**config.mk**
```make
export PLATFORM = asap7
export DESIGN_NAME = ika3012_sample_rx
export DESIGN_NICKNAME = d
export VERILOG_FILES = /design/src/rtl/ika3012_pkg.sv /design/src/rtl/ika3012_fp2lin.sv /design/src/rtl/ika3012_sample_rx.sv
export SDC_FILE = /design/constraint.sdc
export NUM_CORES = 1
export LEC_CHECK = 0
export BUFFER_PORTS_ARGS = -buffer_cell BUFx2_ASAP7_75t_R
export CORE_MARGIN = 2
export CORE_UTILIZATION = 36
export CORNER = TC
export CTS_CLUSTER_DIAMETER = 5
export CTS_CLUSTER_SIZE = 8
export DETAILED_ROUTE_END_ITERATION = 6
export PLACE_DENSITY = 0.6
export RECOVER_POWER = 100
export SYNTH_ARGS = -nofsm -noshare
export SYNTH_HDL_FRONTEND = slang
export SYNTH_SLANG_ARGS = --single-unit
```
**constraint.sdc**
```tcl
# times in ps, capacitances in fF
create_clock -name i_EMUCLK -period 230 [get_ports i_EMUCLK]
set_clock_uncertainty 5 [all_clocks]
set_input_delay 46 -clock i_EMUCLK [delete_from_list [all_inputs] [get_ports i_EMUCLK]]
set_output_delay 46 -clock i_EMUCLK [all_outputs]
set_load 1 [all_outputs]
```
**src/rtl/ika3012_pkg.sv**
```systemverilog
// Shared constants and state encoding for the IKA3012 serial sample receiver.
package ika3012_pkg;

   localparam int SO_BITS = 16;
   localparam int MANT_W  = 10;
   localparam int EXP_W   = 3;
   localparam int WORD_W  = MANT_W + EXP_W;

   // Strobe-to-strobe spacing is 16 ticks, so the counter reads 15 at a good edge.
   localparam logic [4:0] FRAME_CNT = 5'd15;
   localparam logic [4:0] CNT_MAX   = 5'd31;

   typedef enum logic {
      ST_UNSYNC = 1'b0,
      ST_SYNC   = 1'b1
   } rx_state_t;

endpackage

```
**src/rtl/ika3012_fp2lin.sv**
```systemverilog
// Floating-point DAC word (3-bit exponent, 10-bit offset-binary mantissa) to
// 16-bit signed linear sample.
import ika3012_pkg::*;

module ika3012_fp2lin (
   input  logic [WORD_W-1:0] word,
   output logic [15:0]       sample
);

   logic [MANT_W-1:0] mant;
   logic [EXP_W-1:0]  expo;
   logic [15:0]       s_ext;

   assign mant = word[MANT_W-1:0];
   assign expo = word[WORD_W-1:MANT_W];

   // Offset binary -> two's complement is just the MSB flipped; the flipped
   // MSB is also the sign used for extension.
   assign s_ext = {{(16-MANT_W){~mant[MANT_W-1]}}, ~mant[MANT_W-1], mant[MANT_W-2:0]};

   always_comb begin
      sample = '0;
      if (expo != '0)
         sample = s_ext << (expo - 3'd1);
   end

endmodule

```
**src/rtl/ika3012_sample_rx.sv**
```systemverilog
// Deserialises the IKA3012 sample stream framed by SH1/SH2 into left/right
// linear samples, tracking frame lock.
//
//   state     | meaning
//   ----------+-----------------------------------------------------------
//   ST_UNSYNC | waiting for an SH1 falling edge to establish frame phase
//   ST_SYNC   | locked; alternate SH2 (right) / SH1 (left) edges 16 ticks apart
import ika3012_pkg::*;

module ika3012_sample_rx (
   input  logic        i_EMUCLK,
   input  logic        i_RST,
   input  logic        i_PHI1_NCEN_n,
   input  logic        i_SO,
   input  logic        i_SH1,
   input  logic        i_SH2,
   output logic [15:0] o_SAMPLE_L,
   output logic [15:0] o_SAMPLE_R,
   output logic        o_L_STB,
   output logic        o_R_STB,
   output logic        o_SYNC_ERR,
   output logic        o_LOCKED
);

   logic               tick;
   logic [SO_BITS-1:0] sr;
   logic               sh1_q;
   logic               sh2_q;
   logic [4:0]         cnt;
   rx_state_t          state;
   logic               expect_sh2;

   logic               pend_vld;
   logic               pend_is_r;
   logic [WORD_W-1:0]  pend_word;
   logic [15:0]        pend_lin;

   logic               fall1;
   logic               fall2;
   logic               exp_hit;
   logic               frame_ok;

   assign tick     = ~i_PHI1_NCEN_n;
   assign fall1    = sh1_q & ~i_SH1;
   assign fall2    = sh2_q & ~i_SH2;
   assign exp_hit  = expect_sh2 ? (fall2 & ~fall1) : (fall1 & ~fall2);
   assign frame_ok = exp_hit && (cnt == FRAME_CNT);

   ika3012_fp2lin u_fp2lin (
      .word   (pend_word),
      .sample (pend_lin)
   );

   always_ff @(posedge i_EMUCLK) begin
      if (i_RST) begin
         sr    <= '0;
         sh1_q <= 1'b0;
         sh2_q <= 1'b0;
         cnt   <= '0;
      end else if (tick) begin
         sr    <= {i_SO, sr[SO_BITS-1:1]};
         sh1_q <= i_SH1;
         sh2_q <= i_SH2;
         if (fall1 || fall2)
            cnt <= '0;
         else if (cnt != CNT_MAX)
            cnt <= cnt + 5'd1;
      end
   end

   // The word is captured from sr before this tick's shift; conversion and
   // output happen on the next tick, so a new edge may load pend_* in the
   // same cycle the previous word is being emitted.
   always_ff @(posedge i_EMUCLK) begin
      if (i_RST) begin
         state      <= ST_UNSYNC;
         expect_sh2 <= 1'b0;
         pend_vld   <= 1'b0;
         pend_is_r  <= 1'b0;
         pend_word  <= '0;
         o_SAMPLE_L <= '0;
         o_SAMPLE_R <= '0;
         o_L_STB    <= 1'b0;
         o_R_STB    <= 1'b0;
         o_SYNC_ERR <= 1'b0;
         o_LOCKED   <= 1'b0;
      end else begin
         o_L_STB    <= 1'b0;
         o_R_STB    <= 1'b0;
         o_SYNC_ERR <= 1'b0;
         if (tick) begin
            if (pend_vld) begin
               pend_vld <= 1'b0;
               if (pend_is_r) begin
                  o_SAMPLE_R <= pend_lin;
                  o_R_STB    <= 1'b1;
               end else begin
                  o_SAMPLE_L <= pend_lin;
                  o_L_STB    <= 1'b1;
               end
            end
            case (state)
               ST_UNSYNC: begin
                  if (fall1 && !fall2) begin
                     state      <= ST_SYNC;
                     expect_sh2 <= 1'b1;
                     o_LOCKED   <= 1'b1;
                  end
               end
               ST_SYNC: begin
                  if (fall1 || fall2) begin
                     if (frame_ok) begin
                        pend_vld   <= 1'b1;
                        pend_is_r  <= expect_sh2;
                        pend_word  <= sr[SO_BITS-1 -: WORD_W];
                        expect_sh2 <= ~expect_sh2;
                     end else begin
                        o_SYNC_ERR <= 1'b1;
                        if (fall1 && !fall2) begin
                           expect_sh2 <= 1'b1;
                        end else begin
                           state    <= ST_UNSYNC;
                           o_LOCKED <= 1'b0;
                        end
                     end
                  end
               end
               default: begin
                  state    <= ST_UNSYNC;
                  o_LOCKED <= 1'b0;
               end
            endcase
         end
      end
   end

endmodule

```
After elaboration in Yosys (flattened, before gate mapping)

Cells that the tools add are included.

Register bits: 76
Input port bits: 6
Output and inout port bits: 36
Word-level logic and storage cells: 76

$add $sub $neg: 2
Equal/unequal tests: 6
Shift operators: 1
Multiplexer cells: 23
Bitwise operators: 15
Reductions and logical operators: 14

Operator list:

| cell                | number |
|---|---|
| $mux 1              | 17 |
| $mux 16             | 1 |
| $shl 16x3->16       | 1 |
| $not 1->1           | 11 |
| $mux 5              | 2 |
| $ne 2x2->1 const B  | 3 |
| $pmux 1 s2          | 3 |
| $reduce_and 3->1    | 2 |
| $add 5x1->5 const B | 1 |
| $eq 5x4->1 const B  | 1 |
| $ne 5x5->1 const B  | 1 |
| $reduce_and 5->1    | 1 |
| $and 1x1->1         | 4 |
| $reduce_and 2->1    | 2 |
| $reduce_and 4->1    | 1 |
| $reduce_or 4->1     | 1 |
| $reduce_bool 3->1   | 1 |
| $reduce_or 3->1     | 1 |
| $sub 3x1->3 const B | 1 |
| $logic_and 1x1->1   | 2 |
| $ne 2x1->1 const B  | 1 |
| $reduce_bool 2->1   | 1 |
| $logic_not 1->1     | 1 |
| $logic_or 1x1->1    | 1 |

Depth between registers and ports, before layout

Gate-level depths: netlist of run 1.

Depth after elaboration: 9
Depth in mapped cells: 6

Hierarchy

From an unflattened synthesis of run 1, not the netlist that was laid out.

Cells, all modules: 450
Area total of the unflattened synthesis: 55.069 um2

By module, submodules not included:

| module            | times used | cells an instance | area each (um2) |
|---|---|---|---|
| ika3012_sample_rx | 1          | 361               | 46.627 |
| ika3012_fp2lin    | 1          | 89                | 8.442 |

Worst setup path before layout of run 1

No wires, ideal clock.

Path type: reg-to-reg
From: reg sh1_q
To: reg pend_word[10]
Library setup time: 20.3 ps
Arrival time: 218.8 ps
Required time: 204.7 ps
Setup slack: -14.1 ps
Cell stages (with the launch flop): 6
Cell sequence: DFFHQNx1 > OAI22x1 > AND5x2 > OAI21x1 > BUFx6f > AOI211x1

Cells in the longest elaborated chain, start to end: 6

RTL lines:

| element                      | RTL line                 | RTL |
|---|---|---|
| start: declaration           | ika3012_sample_rx.sv:27  | `logic sh1_q;` |
| start signal: assignment     | ika3012_sample_rx.sv:62  | `sh1_q <= i_SH1;` |
| $and 1x1->1 *                | ika3012_sample_rx.sv:44  | `assign fall1 = sh1_q & ~i_SH1;` |
| $not 1->1                    | ika3012_sample_rx.sv:46  | `assign exp_hit = expect_sh2 ? (fall2 & ~fall1) : (fall1 & ~fall2);` |
| $and 1x1->1                  | ika3012_sample_rx.sv:46  |  |
| $mux 1                       | ika3012_sample_rx.sv:46  |  |
| $logic_and 1x1->1            | ika3012_sample_rx.sv:47  | `assign frame_ok = exp_hit && (cnt == FRAME_CNT);` |
| $reduce_and 4->1 (no line) * | --                       |  |
| end signal: assignment       | ika3012_sample_rx.sv:115 | `pend_word <= sr[SO_BITS-1 -: WORD_W];` |
| end: declaration             | ika3012_sample_rx.sv:35  | `logic [WORD_W-1:0] pend_word;` |

Mark *: on every way between the ends. The rest lies on a longest branch, timed or not.
A chain may end at the register's enable or synchronous reset.

Worst setup path after layout of run 1

From: reg pend_word[10]
To: reg o_SAMPLE_R[6]

Cells in the longest elaborated chain, start to end: 3

RTL lines:

| element                | RTL line                | RTL |
|---|---|---|
| $sub 3x1->3            | ika3012_fp2lin.sv:24    | `sample = s_ext << (expo - 3'd1);` |
| $shl 16x3->16          | ika3012_fp2lin.sv:24    |  |
| $mux 16 *              | ika3012_fp2lin.sv:23    | `if (expo != '0)` |
| end signal: assignment | ika3012_sample_rx.sv:95 | `o_SAMPLE_R <= pend_lin;` |
| end: declaration       | ika3012_sample_rx.sv:18 | `output logic [15:0] o_SAMPLE_R,` |

Marks and branches as above.

==> metrics.txt, run 1 <==
status complete, but fails checks; failing checks setup timing; DR DRC count 0; ANT cells 0; clock-pin slew on the worst setup and hold paths 23 ps; Via density 6.92; Nets 533; crit path DAT 293 ps; drt pass-1 iters 3; final critical-path required period 241 ps; die area 277 sq um; max incr delay on CP 70 ps; max-cap violations 0; Critical Path Stages 6; routed wire length per instance 1.97 um; Core ar. 156 sq um; Setup WS pre-CTS -17.2 ps; share of cells above drive strength 1 42.5%; number of global-route vias before repair 3,962; Async SR Flop Fraction 0%; Worst Max-Slew Pin Slew 108 ps; Setup WS post-layout -10.7 ps; most common cell in the netlist DFFHQNx1; clk root buf BUFx4; synth-to-layout area growth 19.3%; worst setup path start pend_word[10]; GP Congestion 0.530; Avg Inst Size Synth 0.128 sq um; first-pass GRT wire length 1960 um; TritonCTS clock tree built; prevailing post-synth register cell DFFHQNx1; Critical Path End Type flop; CTS Buffer Depth 2; CP max-delay cell DFFHQNx1; Synth Instances 449; Iter 0 DRT Violations 117; Final ANT Viol Nets 0; crit path max fanout 5; crit-path most repeated cell BUFx6f; Reg2Reg Depth 6; Multi-input gate area 30.9 sq um; PD cells 10,200 nW/um^2; FF-to-FF Start pend_word[10]; dpl hpwl 926 um; # fillers 792; CTS H-tree depth 3; gr usage total 5.35%; Synth top cells by count DFFHQNx1, INVx1, OA211x2; RSZ-0062 raised after global routing true; FP Rows 46; maximum VDD drop 2.97 mV; Post-Syn Area 57.5 sq um; Fin. Hold Viols 0; Top delay family on crit path flip-flops; Critical Path Start Type flop; Worst-Skew Late Latency 63 ps; # hold bufs at CTS 0; wirelength, routed 1230 um; Syn Nets 455; Min-Delay Path Class in -> reg; flop-to-flop setup slack -11 ps; largest net degree at the start of global routing 31; Pleak 73.5 nW; CP Buf/Inv Count 2; r2r endpoint o_SAMPLE_R[6]; DR vias 4,303; Register Area 21.3 sq um; crit share post-route 105%; Tot Pwr 0.697 mW; die height 16.6 um; post-synthesis sequential area ratio 37.0%; Synth Register Bits 73; Unique masters post-synth 39; fmax 4.15 GHz; yosys warns 1; die width 16.6 um; Slew HR 66.2%; Ports 42; number of port buffers 41; Sink Count 73; crit-path cells BUFx6f -> NAND2x2 -> BUFx6f -> XNOR2x2 -> AND2x2 -> AO222x2; CP required 282 ps; Synth area leaders DFFHQNx1, OA211x2, AO21x1, BUFx2, INVx1; Starting Density 36.9%; Yosys top cell by area DFFHQNx1; Finish-stage setup viols 32; CP endpoint o_SAMPLE_R[6]; total CTS buffers 9; total congestion overflow 0; Yosys top cell area share 37.0%; Finished Core Util 44.0%; Pins Over Slew Limit 0; critical path type reg -> reg
metrics by stage:
| stage | cell area (sq um) | setup TNS, ps | std cells | hold slack (ps) |
|---|---|---|---|---|
| after global routing | 68.5 | -347 | 622 | 6.14 |
| after CTS | 68.5 | -65.4 | 619 | 10.1 |
| after detailed placement | 66.0 | -210 | 599 | 49.5 |
| final | 68.5 | -97.4 | 622 | 8.69 |
| after global placement | 66.0 | -131 | 599 | 48.9 |
| after floorplan | 57.6 | -93.6 | 449 | 47.3 |
how the worst min path moves through the flow:
stage / start / end / slack (ps) / cells after the start
floorplan: sr[3] / sr[3] / 47 / 1
global placement: sr[3] / sr[3] / 49 / 1
detailed placement: sr[3] / sr[3] / 49 / 1
CTS: i_PHI1_NCEN_n / o_SYNC_ERR / 10 / 3
global route: i_PHI1_NCEN_n / o_SYNC_ERR / 6 / 3
finish: i_PHI1_NCEN_n / o_SYNC_ERR / 9 / 3
worst min-delay path, delay by kind of cell:
family / cells / cell delay [ps]
buffers and inverters: 1 / 20
AND/OR/NAND/NOR: 2 / 26
cell usage in the layout, fill, tap and decap left out, types with 9 or more instances in the layout:
cell type  synthesis  final
DFFHQNx1          73     72
INVx1             55     52
BUFx2             33     50
OA211x2           47     47
BUFx3              3     39
AO21x1            35     35
NOR2x1            24     24
AND3x1            23     23
NAND2x1           24     22
AOI21x1           18     18
OA21x2            18     18
AND2x2            13     13
AOI211x1          13     13
BUFx6f             2     13
OR2x2              9      9
AO32x1             9      9
BUFx4              0      9
registers in the layout (all words and copies together) (netlist names), 5 cells and up:
register,cells
pend_word,13
cnt,5
o_SAMPLE_L,16
sr,13
o_SAMPLE_R,16
metal layers:
| metal | global-route usage (%) | vias up | wire length (um) | share of wire, % |
|---|---|---|---|---|
| M7 | 0 | - | 0 | 0 |
| M6 | 0 | 0 | 0 | 0 |
| M5 | 1.38 | 0 | 26 | 2.1 |
| M4 | 1.83 | 30 | 86 | 7.0 |
| M3 | 10.9 | 163 | 619 | 50 |
| M2 | 11.7 | 2373 | 494 | 40 |
| M1 | - | 1737 | - | - |
layout make-up:
type	instances	area share (%)
Clock inverter	1	0.106
Clock buffer	13	2.49
Sequential cell	73	31.1
Timing Repair Buffer	105	13.8
Tap cell	92	3.91
Multi-Input combinational cell	283	45.0
Inverter	55	3.57
where the power goes:
group / internal (mW) / leakage, nW / switching, mW
clock network: 0.139 / 2.28 / 0.126
logic: 0.0191 / 55.1 / 0.0262
registers: 0.381 / 16.1 / 0.00649
repair_timing:
item,4_1_cts,5_1_grt
setup endpoints to repair,26,32
cloned,1,1
resized for setup,8,6
pin swaps,4,13
setup buffers,5,2
cell families (layout without fill, tap and decap cells):
group,count (synthesis),in the layout,share of synthesized area [%]
flops,73,73,37.0
simple gates,120,120,19.7
compound gates,159,159,32.8
xor+xnor,3,4,0.837
buf+inv,94,174,9.54
Power figures use the tool's default switching activity.
==> run 2, diff against run 1 <==
- CELL_PAD_IN_SITES_DETAIL_PLACEMENT: default -> 0
- CELL_PAD_IN_SITES_GLOBAL_PLACEMENT: default -> 1
- CORE_MARGIN: 2 -> 1
- PLACE_DENSITY: 0.6 -> 0.71
==> metrics.txt, run 2 (synthesis results as in run 1) <==
ANT cells 0 (unchanged); Iter 0 DRT Violations 90 (-23%); total CTS buffers 9 (unchanged); clock-pin slew on the worst setup and hold paths 25 ps (+2 ps); crit path DAT 295 ps (+2 ps); Reg2Reg Depth 6 (unchanged); crit path max fanout 15 (+10); # fillers 818 (+3.3%); Pins Over Slew Limit 0 (unchanged); FP Rows 46 (unchanged); RSZ-0062 raised after global routing true; Fin. Hold Viols 0 (unchanged); gr usage total 7.20% (+1.9 points); PD cells 10,600 nW/um^2 (+4.7%); biggest regs o_SAMPLE_L (16), o_SAMPLE_R (16); routed wl M3 623 um (+0.65%); total congestion overflow 0 (unchanged); DR vias 4,258 (-1.0%); Finish-stage setup viols 25 (-22%); first-pass GRT wire length 1970 um (+0.26%); largest net degree at the start of global routing 33 (+6.5%); Top Metal Used M5; max incr delay on CP 65 ps (-5 ps); hold_ws 13.1 ps (+4.42 ps); wirelength, routed 1220 um (-0.57%); DR DRC count 0 (unchanged); Critical Path End Type flop; Ports 42 (unchanged); crit share post-route 104% (-0.52 points); most common cell after layout, fill and taps aside DFFHQNx1; clk root buf BUFx4; final critical-path required period 240 ps (-1.19 ps); Nets 537 (+0.75%); r2r endpoint o_SAMPLE_R[6]; M4 Wirelength 75 um (-13%); fmax 4.18 GHz (+0.50%); number of port buffers 41 (unchanged); Slew HR 65.3% (-0.98 points); Min-Delay Path Class in -> reg; most frequent cells in the layout DFFHQNx1, INVx1, BUFx2, OA211x2, BUFx3; drt pass-1 iters 4 (+1); Core ar. 156 sq um (+0.43%); FF-to-FF Start pend_word[11]; Top delay family on crit path compound AO/OA/AOI/OAI gates; Sink Count 73 (unchanged); die area 214 sq um (-23%); Via density 6.78 (-2.0%); M2 wire length 496 um (+0.40%); placed cells 596 (-0.50%); # hold bufs at CTS 0 (unchanged); GP Congestion 0.530 (about the same); Critical Path Stages 6 (unchanged); max-cap violations 0 (unchanged); routed wire length per instance 1.94 um (-1.5%); crit-path cells BUFx6f -> BUFx6f -> NOR2x1 -> AO21x1 -> AO21x1 -> AO222x2; CP endpoint o_SAMPLE_R[6]; Worst-Skew Late Latency 66 ps (+3 ps); maximum VDD drop 3.92 mV (+32%); flop-to-flop setup slack -10 ps (about the same); Setup WS post-layout -9.51 ps (+1.19 ps); CP Buf/Inv Count 2 (unchanged); share of cells above drive strength 1 43.7% (+1.2 points); Final ANT Viol Nets 0 (unchanged); CTS H-tree depth 3 (unchanged); critical path type reg -> reg; die width 14.6 um (-12%); Register Area 21.3 sq um (unchanged); Pleak 74.8 nW (+1.8%); die height 14.6 um (-12%); TritonCTS clock tree built; Critical Path Start Type flop; number of global-route vias before repair 4,062 (+2.5%); worst setup path start pend_word[11]; CP required 285 ps (+3 ps); CTS Buffer Depth 2 (unchanged); dpl hpwl 889 um (-4.1%); Worst Max-Slew Pin Slew 111 ps (+3.13 ps); Layout Cells excl Fill 628 (+0.96%); Multi-input gate area 31.3 sq um (+1.4%); Starting Density 36.8% (-0.16 points); synth-to-layout area growth 21.1%; status complete, but fails checks; failing checks setup timing; CP max-delay cell DFFHQNx1
run 2: how the worst min path moves through the flow:
stage,from,end,depth (start not counted)
floorplan,sr[3],sr[3],1
global placement,sr[3],sr[3],1
detailed placement,sr[8],sr[8],1
CTS,i_SH1,sh1_q,2
global route,i_SH1,sh1_q,2
finish,i_SH1,sh1_q,2
run 2: timing repair:
| action | CTS | global route |
|---|---|---|
| gates cloned | 2 | 1 |
| gates resized for setup | 9 | 8 |
| setup buffers | 9 | 4 |
| endpoints found under the setup margin | 36 | 39 |
| pin swaps | 12 | 10 |
run 2: final cells by class:
cell class | count | area share (%)
multi-input combinational | 283 | 45.0
sequential | 73 | 30.6
timing repair buffer | 109 | 13.9
tap | 92 | 3.86
inverter | 55 | 3.54
clock buffer | 13 | 2.64
clock inverter | 3 | 0.461
run 2: where the power goes:
group | leakage (nW) | switching, mW | internal [mW]
clock | 2.88 | 0.144 | 0.162
combinational | 55.8 | 0.0269 | 0.0204
sequential | 16.1 | 0.00630 | 0.380
run 2: metrics by stage:
stage	setup slack [ps]	cell area, sq um	setup TNS (ps)	power [mW]	utilization (%)
4_1_cts	-7.42	69.2	-95.5	0.746	44.3
5_1_grt	-15.2	69.6	-289	0.760	44.5
6_report	-9.51	69.6	-87.6	0.741	44.5
3_5_place_dp	-20.4	65.8	-304	0.450	42.1
3_3_place_gp	-18.1	65.8	-257	0.450	42.1
2_1_floorplan	-10.0	57.6	-93.6	0.438	-
run 2: routing by layer:
metal	up-vias	GRT usage (%)
M4	25	2.77
M1	1748	-
M6	0	0
M5	0	1.67
M7	-	0
M3	156	15.2
M2	2329	15.2
==> run 3, diff against run 2 <==
- PLACE_DENSITY: 0.71 -> 0.68
- clock period: 230 -> 300 ps (I/O delays scaled with it)
==> metrics.txt, run 3 (synthesis results as in run 1) <==
Sink Count 73 (unchanged); Pins Over Slew Limit 0 (unchanged); gr usage total 6.48% (-0.72 points); Ports 42 (unchanged); die height 14.6 um (unchanged); die width 14.6 um (unchanged); number of global-route vias before repair 3,620 (-11%); largest net degree at the start of global routing 46 (+39%); Min-Delay Path Class in -> reg; Finish-stage setup viols 0 (-100%); Tot Pwr 0.518 mW (-30%); critical path type reg -> reg; first-pass GRT wire length 1790 um (-8.9%); ANT cells 0 (unchanged); Final ANT Viol Nets 0 (unchanged); share of cells above drive strength 1 36.5% (-7.2 points); wirelength, routed 1100 um (-9.4%); post_cts resized 0 (-9); Slew HR 62.8% (-2.5 points); Starting Density 36.8% (unchanged); placed cells 564 (-5.4%); GP Congestion 0.530 (about the same); M2 wire length 467 um (-5.8%); Nets 489 (-8.9%); Critical Path Start Type flop; drt pass-1 iters 4 (unchanged); Finished Core Util 40.5% (-4.0 points); CP required 354 ps (+69 ps); PD cells 8170 nW/um^2 (-23%); final critical-path required period 273 ps (+33.8 ps); Pleak 61.3 nW (-18%); crit share post-route 91.1% (-13 points); total CTS buffers 9 (unchanged); status completed; Via density 6.88 (+1.5%); total congestion overflow 0 (unchanged); crit path DAT 327 ps (+32 ps); synth-to-layout area growth 10.3%; # hold bufs at CTS 0 (unchanged); fmax 3.66 GHz (-12%); Iter 0 DRT Violations 121 (+34%); # fillers 791 (-3.3%); RSZ-0062 raised after global routing false; flop-to-flop setup slack 27 ps (+36 ps); maximum VDD drop 2.02 mV (-48%); most common cell after layout, fill and taps aside DFFHQNx1; hold_ws 27.1 ps (+13.9 ps); Core ar. 156 sq um (unchanged); biggest regs o_SAMPLE_L (16), o_SAMPLE_R (16); total negative slack 0 ps (+87.6 ps); Layout Cells excl Fill 580 (-7.6%); Critical Path End Type flop; max-cap violations 0 (unchanged); die area 214 sq um (unchanged); routed wl M3 542 um (-13%); routed wire length per instance 1.90 um (-1.9%); dpl hpwl 828 um (-6.8%); FP Rows 46 (unchanged); M4 Wirelength 71 um (-5.3%); clock-pin slew on the worst setup and hold paths 23 ps (-2 ps); TritonCTS clock tree built; number of port buffers 41 (unchanged); CTS H-tree depth 3 (unchanged); Setup Buffers After CTS 0 (-9); Worst Max-Slew Pin Slew 119 ps (+8.05 ps); Fin. Hold Viols 0 (unchanged); clk root buf BUFx4; crit path max fanout 16 (+1); CTS Buffer Depth 2 (unchanged); DR DRC count 0 (unchanged); most frequent cells in the layout DFFHQNx1, INVx1, BUFx2, OA211x2, AO21x1; DR vias 3,993 (-6.2%); Worst-Skew Late Latency 64 ps (-2 ps)
[run 3: changes by cell type in the layout (fill, tap and decap cells not counted), moves of 2 or more]
cell	previous run	this run
INVx1	53	55
NAND2x1	21	24
BUFx6f	15	1
NAND2x2	3	0
AO21x2	5	3
INVx5	2	0
BUFx2	53	51
AO21x1	33	35
BUFx3	41	12
BUFx4f	1	3
[run 3: critical path, cell delays in order (launching register included)]
cell and delay, ps:
DFFHQNx1 72, BUFx2 54, NAND2x1 13, OA211x2 42
OR5x1 45, OA211x2 36
[run 3: area by class of cell]
type | instances | area, sq um | area share [%]
clock buffer | 15 | 1.62 | 2.55
clock inverter | 1 | 0.0729 | 0.115
inverter | 55 | 2.41 | 3.80
multi-input combinational | 282 | 30.5 | 48.2
sequential | 73 | 21.3 | 33.6
tap | 92 | 2.68 | 4.23
timing repair buffer | 62 | 4.77 | 7.53
[run 3: path summary, 6_finish.rpt]
path / start / end / cells past startpoint
setup / recovery: pend_word[11] / o_SAMPLE_L[7] / 5
hold / removal: i_SH1 / sh1_q / 2
setup reg to reg: pend_word[11] / o_SAMPLE_L[7] / 5
hold reg to reg: sr[3] / sr[3] / 1
[run 3: power breakdown]
| part | total [mW] | internal [mW] | switching (mW) |
|---|---|---|---|
| sequential | 0.298 | 0.292 | 0.00572 |
| clock | 0.190 | 0.0936 | 0.0969 |
| combinational | 0.0297 | 0.0114 | 0.0183 |
[run 3: per-stage QoR]
step                      worst slack (ps)  area, sq um
after floorplan                       55.9         57.5
after global placement                34.7         62.0
after detailed placement              31.4         62.0
after CTS                             37.4         63.6
after global routing                  17.7         63.4
final                                 26.7         63.4
[run 3: layer usage]
layer	part of all wire, %	global-route usage [%]
M5	2.0	1.53
M6	0	0
M7	0	0
M4	6.4	2.53
M2	42	14.7
M3	49	12.8
